[config.mk]
export PLATFORM = ihp-sg13g2
export DESIGN_NAME = cache_fill_fsm
export DESIGN_NICKNAME = d
export VERILOG_FILES = /design/src/rtl/cache_fill_fsm.sv
export SDC_FILE = /design/constraint.sdc
export NUM_CORES = 1
export LEC_CHECK = 0
export BUFFER_PORTS_ARGS = -buffer_cell sg13g2_buf_2
export CAP_MARGIN = 10
export CORE_MARGIN = 24
export CORE_UTILIZATION = 44
export DETAILED_ROUTE_END_ITERATION = 10
export GPL_TIMING_DRIVEN = 0
export PLACE_DENSITY = 0.88
export REMOVE_ABC_BUFFERS = 1
export SETUP_SLACK_MARGIN = 0.5
export SLEW_MARGIN = 10
export SYNTH_ARGS = -nofsm -noshare
export SYNTH_HDL_FRONTEND = slang
export SYNTH_SLANG_ARGS = --single-unit
[constraint.sdc]
create_clock -name clk -period 1.2 [get_ports clk]
set_input_delay 0.3 -clock clk [delete_from_list [all_inputs] [get_ports clk]]
set_output_delay 0.3 -clock clk [all_outputs]
set_load 0.02 [all_outputs]
[src/rtl/cache_fill_fsm.sv]
// Cache miss fill sequencer: fetches a whole block from pipelined memory,
// streams each returned word into the cache and writes the tag with the last word.
module cache_fill_fsm #(
  parameter int WORDS_PER_BLOCK = 8,
  parameter int CNT_W           = 3
) (
  input  logic        clk,
  input  logic        rst_n,
  input  logic        miss_detected,
  input  logic [15:0] miss_address,
  input  logic [15:0] mem_data_in,
  input  logic        mem_data_valid,
  output logic        mem_enable,
  output logic [15:0] mem_address,
  output logic        miss_fixing,
  output logic [15:0] memory_address,
  output logic [15:0] memory_data,
  output logic        memory_data_write,
  output logic        memory_tag_write,
  output logic        stall,
  output logic        fill_done
);

  localparam int OFF_W = CNT_W + 1;
  localparam logic [CNT_W-1:0] LAST = CNT_W'(WORDS_PER_BLOCK - 1);

  typedef enum logic [1:0] {IDLE, FILL, DONE} state_t;

  state_t            state, state_next;
  logic [15:0]       base;
  logic [CNT_W-1:0]  issue_cnt;
  logic [CNT_W-1:0]  ret_cnt;
  logic              issued_all;

  always_ff @(posedge clk or negedge rst_n) begin
    if (!rst_n) state <= IDLE;
    else        state <= state_next;
  end

  // issue_cnt holds at the last word once all requests are out, so it never wraps.
  always_ff @(posedge clk or negedge rst_n) begin
    if (!rst_n) begin
      base       <= '0;
      issue_cnt  <= '0;
      ret_cnt    <= '0;
      issued_all <= 1'b0;
    end else if (state == IDLE && miss_detected) begin
      base       <= {miss_address[15:OFF_W], {OFF_W{1'b0}}};
      issue_cnt  <= '0;
      ret_cnt    <= '0;
      issued_all <= 1'b0;
    end else if (state == FILL) begin
      if (mem_enable) begin
        if (issue_cnt == LAST) issued_all <= 1'b1;
        else                   issue_cnt  <= issue_cnt + 1'b1;
      end
      if (memory_data_write) ret_cnt <= ret_cnt + 1'b1;
    end
  end

  assign mem_address    = base + 16'({issue_cnt, 1'b0});
  assign memory_address = base + 16'({ret_cnt, 1'b0});
  assign memory_data    = mem_data_in;

  always_comb begin
    state_next        = state;
    miss_fixing       = 1'b0;
    stall             = 1'b0;
    mem_enable        = 1'b0;
    fill_done         = 1'b0;
    memory_data_write = 1'b0;
    memory_tag_write  = 1'b0;
    case (state)
      IDLE: begin
        // Gated by rst_n so every 1-bit output reads 0 while reset is held.
        stall = miss_detected & rst_n;
        if (miss_detected) state_next = FILL;
      end
      FILL: begin
        miss_fixing       = 1'b1;
        stall             = 1'b1;
        mem_enable        = ~issued_all;
        memory_data_write = mem_data_valid;
        memory_tag_write  = mem_data_valid && (ret_cnt == LAST);
        if (memory_tag_write) state_next = DONE;
      end
      DONE: begin
        fill_done  = 1'b1;
        state_next = IDLE;
      end
      default: state_next = IDLE;
    endcase
  end

endmodule

==> impl_metrics.yaml <==
outcome:
  outcome: "completed"
critical_path:
  start_kind: "flop"
  crit_buf_inv: 4
  criticalPathCategory: "flop to output port"
  critPathMaxStageDelay_ns: 0.21
  critPathLaunch: "state[1]"
  worstSetupEndpointType: "output port"
  r2r-start: "state[1]"
  critPathTopFamily: "buffers and inverters"
  cp_data_arrival_time_ns: 0.80
  crit_path_top_delay_cell: "dfrbpq_2"
  path_max_fanout: 2
  timing.reg2reg.setup_slack_ns: 0.12
  cp.required_ns: 0.90
  path_cells: "nand2b_2 -> buf_8 -> inv_8 -> buf_16 -> buf_16"
  cpMostUsedCell: "buf_16"
routing:
  ant_nets: 0
  drcViolationCount: 0
  viasPerCell: 5.55
  firstDrtPassIters: 4
  dr_total_vias: 972
  routed_wl_mm: 5.77
  drtIter0Drc: 46
  post_drt_wl_per_cell_um: 33.0
logic_synthesis:
  netlist_area_sq_um: 1900
  ys_types: 24
  yosysSeqAreaShare: 0.543
  synthCells: 105
  yosys_warnings: 1
  synth.avg_cell_area_sq_um: 18.1
  yosys_register_bits: 21
grt:
  overflow: 0
  grt_pass1_wl_mm: 7.70
  grt_max_degree: 9
  grt_pass1_vias: 986
  antenna_found_initial: 0
  track_usage: 0.0584
floorplan:
  die_y_um: 114
  rows: 16
  fp.dieW_um: 114
  pin_count: 90
  core_sq_um: 3950
  num_tap_cells: 0
  die-area_sq_um: 12900
  initial_core_util: 0.480
timing:
  drv_fanout: 0
  fmax_ghz: 0.906
  slew-limit-headroom: 0.910
  tightestPinTransition_ns: 0.225
  timing.final.hold_violations: 0
  finalClockSkew_ns: 0.00906
  setup_tns_ns: 0
  maxSlewViolCount: 0
  final-setup-viol-count: 0
  final.min_clock_period_ns: 1.10
  period_share: 0.920
  rsz0062_at_grt: "true"
clocking:
  cts_buffers: 5
  clockBufferDepth: 2
  clock_sinks: 21
  path_clk_slew_ns: 0.07
  cts-root-buf: "buf_2"
  clock_latency_ns: 0.20
  cts_max_level: 2
  cts_tree: "done"
cells_and_area:
  fin_area_sq_um: 3450
  syn_to_final_growth_pct: 82.1
  antennaDiodeCount: 0
  fin_nets: 210
  drive_gt1_frac: 0.617
power_and_ir_drop:
  cellPowerDensity_nw_per_um2: 1330
  power.leakage_nw: 86.3
  power.total_w: 0.00459
  p_switching_w: 0.00134
  pwr-share-comb: 0.569
  ir_drop_uv: 10900
  p_int_w: 0.00326
  sw_frac_of_total: 0.291
  clockPowerShare: 0.055
  power_frac_seq: 0.376
placed_design:
  placed_cell_area_sq_um: 2160
  port_buffers: 51
  hpwl_mm: 3.73
  gp_congestion: 0.561
hold_path:
  min_from: "miss_address[4]"
  hp-class: "primary input to flop"
flow_run:
  cap_violations: 0
## synthesized netlist by cell type
| library cell | number | area share |
|---|---|---|
| a21o_1 | 2 | 0.013 |
| xor2_1 | 1 | 0.0077 |
| nand3_1 | 1 | 0.0048 |
| nand2_1 | 3 | 0.011 |
| and4_1 | 2 | 0.015 |
| inv_1 | 4 | 0.011 |
| nor2_1 | 5 | 0.019 |
| or3_2 | 1 | 0.0077 |
| nand2b_2 | 1 | 0.0077 |
| nand3b_1 | 1 | 0.0067 |
| nand4_1 | 2 | 0.011 |
| inv_2 | 1 | 0.0038 |
| tielo | 1 | 0.0038 |
| mux2_1 | 12 | 0.11 |
| inv_4 | 1 | 0.0057 |
| buf_1 | 30 | 0.11 |
| a21oi_1 | 7 | 0.033 |
| and3_1 | 1 | 0.0067 |
| dfrbpq_1 | 21 | 0.54 |
| o21ai_1 | 1 | 0.0048 |
| nor3_2 | 1 | 0.0086 |
| nor3_1 | 2 | 0.0096 |
| buf_8 | 2 | 0.025 |
| nor2b_1 | 2 | 0.0096 |
## power by group through the flow
stage | combinational, W | sequential (W) | clock (W)
after floorplan | 0.000394 | 0.00185 | 0
final | 0.00261 | 0.00173 | 0.000254
after global routing | 0.00275 | 0.00176 | 0.000278
after detailed placement | 0.00124 | 0.00159 | 0
after CTS | 0.00218 | 0.00167 | 0.000248
after global placement | 0.00120 | 0.00157 | 0
## state kept, by name, indices dropped and copies added (netlist names)
signal / count
issued_all: 1
issue_cnt: 3
ret_cnt: 3
base: 12
state: 2
## area by class of cell
| class | count | area, sq um |
|---|---|---|
| inverters | 6 | 47.2 |
| flip-flops and latches | 21 | 1070 |
| tie cells | 2 | 14.5 |
| fillers | 105 | 495 |
| clock buffers | 5 | 45.4 |
| repair buffers | 93 | 1680 |
| multi-input cells | 45 | 582 |
| clock inverters | 3 | 16.3 |
## worst reg2reg max path: cells and delay by family (launching register included)
kind                   cells  stage delay [ns]
AO/OA/AOI/OAI              1             0.11
AND/OR/NAND/NOR            2             0.27
buffers and inverters      5             0.35
flip-flops                 1             0.21
## routing by layer
| layer | wire length (um) | up-vias | track usage |
|---|---|---|---|
| Metal5 | 0 | - | 0 |
| Metal4 | 106 | 0 | 0.00187 |
| Metal3 | 2510 | 24 | 0.0934 |
| Metal2 | 3150 | 476 | 0.145 |
| Metal1 | - | 472 | - |
## worst paths after layout
kind                                end  cells after the start
min                             base[4]                      2
max reg2reg                issue_cnt[2]                      8
min in group asynchronous       base[4]                      2
min reg2reg                     base[4]                      1
max                         miss_fixing                      5
max in group asynchronous      base[14]                      3
## metrics by stage
stage | hold WS [ns] | utilization | setup WS, ns | std cells
CTS | 0.285 | 0.767 | 0.102 | 163
global placement | 0.302 | 0.532 | -0.172 | 125
detailed placement | 0.321 | 0.547 | -0.148 | 133
finish | 0.289 | 0.875 | 0.0965 | 175
global route | 0.275 | 0.875 | 0.0431 | 175
floorplan | 0.321 | - | 0.0631 | 74
## cell families (layout without fill, tap and decap cells)
| kind of cell | after synthesis | count (layout) | synth area share |
|---|---|---|---|
| buf+inv | 38 | 107 | 0.161 |
| simple gates | 22 | 22 | 0.119 |
| flops | 21 | 21 | 0.543 |
| mux | 12 | 12 | 0.115 |
| compound gates | 10 | 10 | 0.0517 |
| other cells | 1 | 2 | 0.00383 |
| xor+xnor | 1 | 1 | 0.00766 |
## timing repair
action / 4_1_cts / 5_1_grt
setup buffers: 22 / 12
gates resized for setup: 77 / 33
hold buffers: 0 / 0
setup endpoints to repair: 71 / 57
pin swaps: 10 / 7
## layout by cell type (no fill, tap or decap)
cell type,n
xor2_1,1
nand3_1,1
a21oi_2,1
and3_1,1
nand4_1,2
inv_2,1
nor2b_1,2
inv_1,7
buf_8,48
nand3b_1,1
nor3_2,1
nand2b_2,1
and4_1,2
tielo,2
mux2_1,12
nand2_2,1
or3_2,1
dfrbpq_1,1
buf_2,23
nor2_2,5
buf_1,22
inv_8,1
a21o_1,2
nand2_1,2
buf_16,5
a21oi_1,6
nor3_1,2
dfrbpq_2,20
o21ai_1,1
Note: power is estimated with default switching activity, not from simulation.
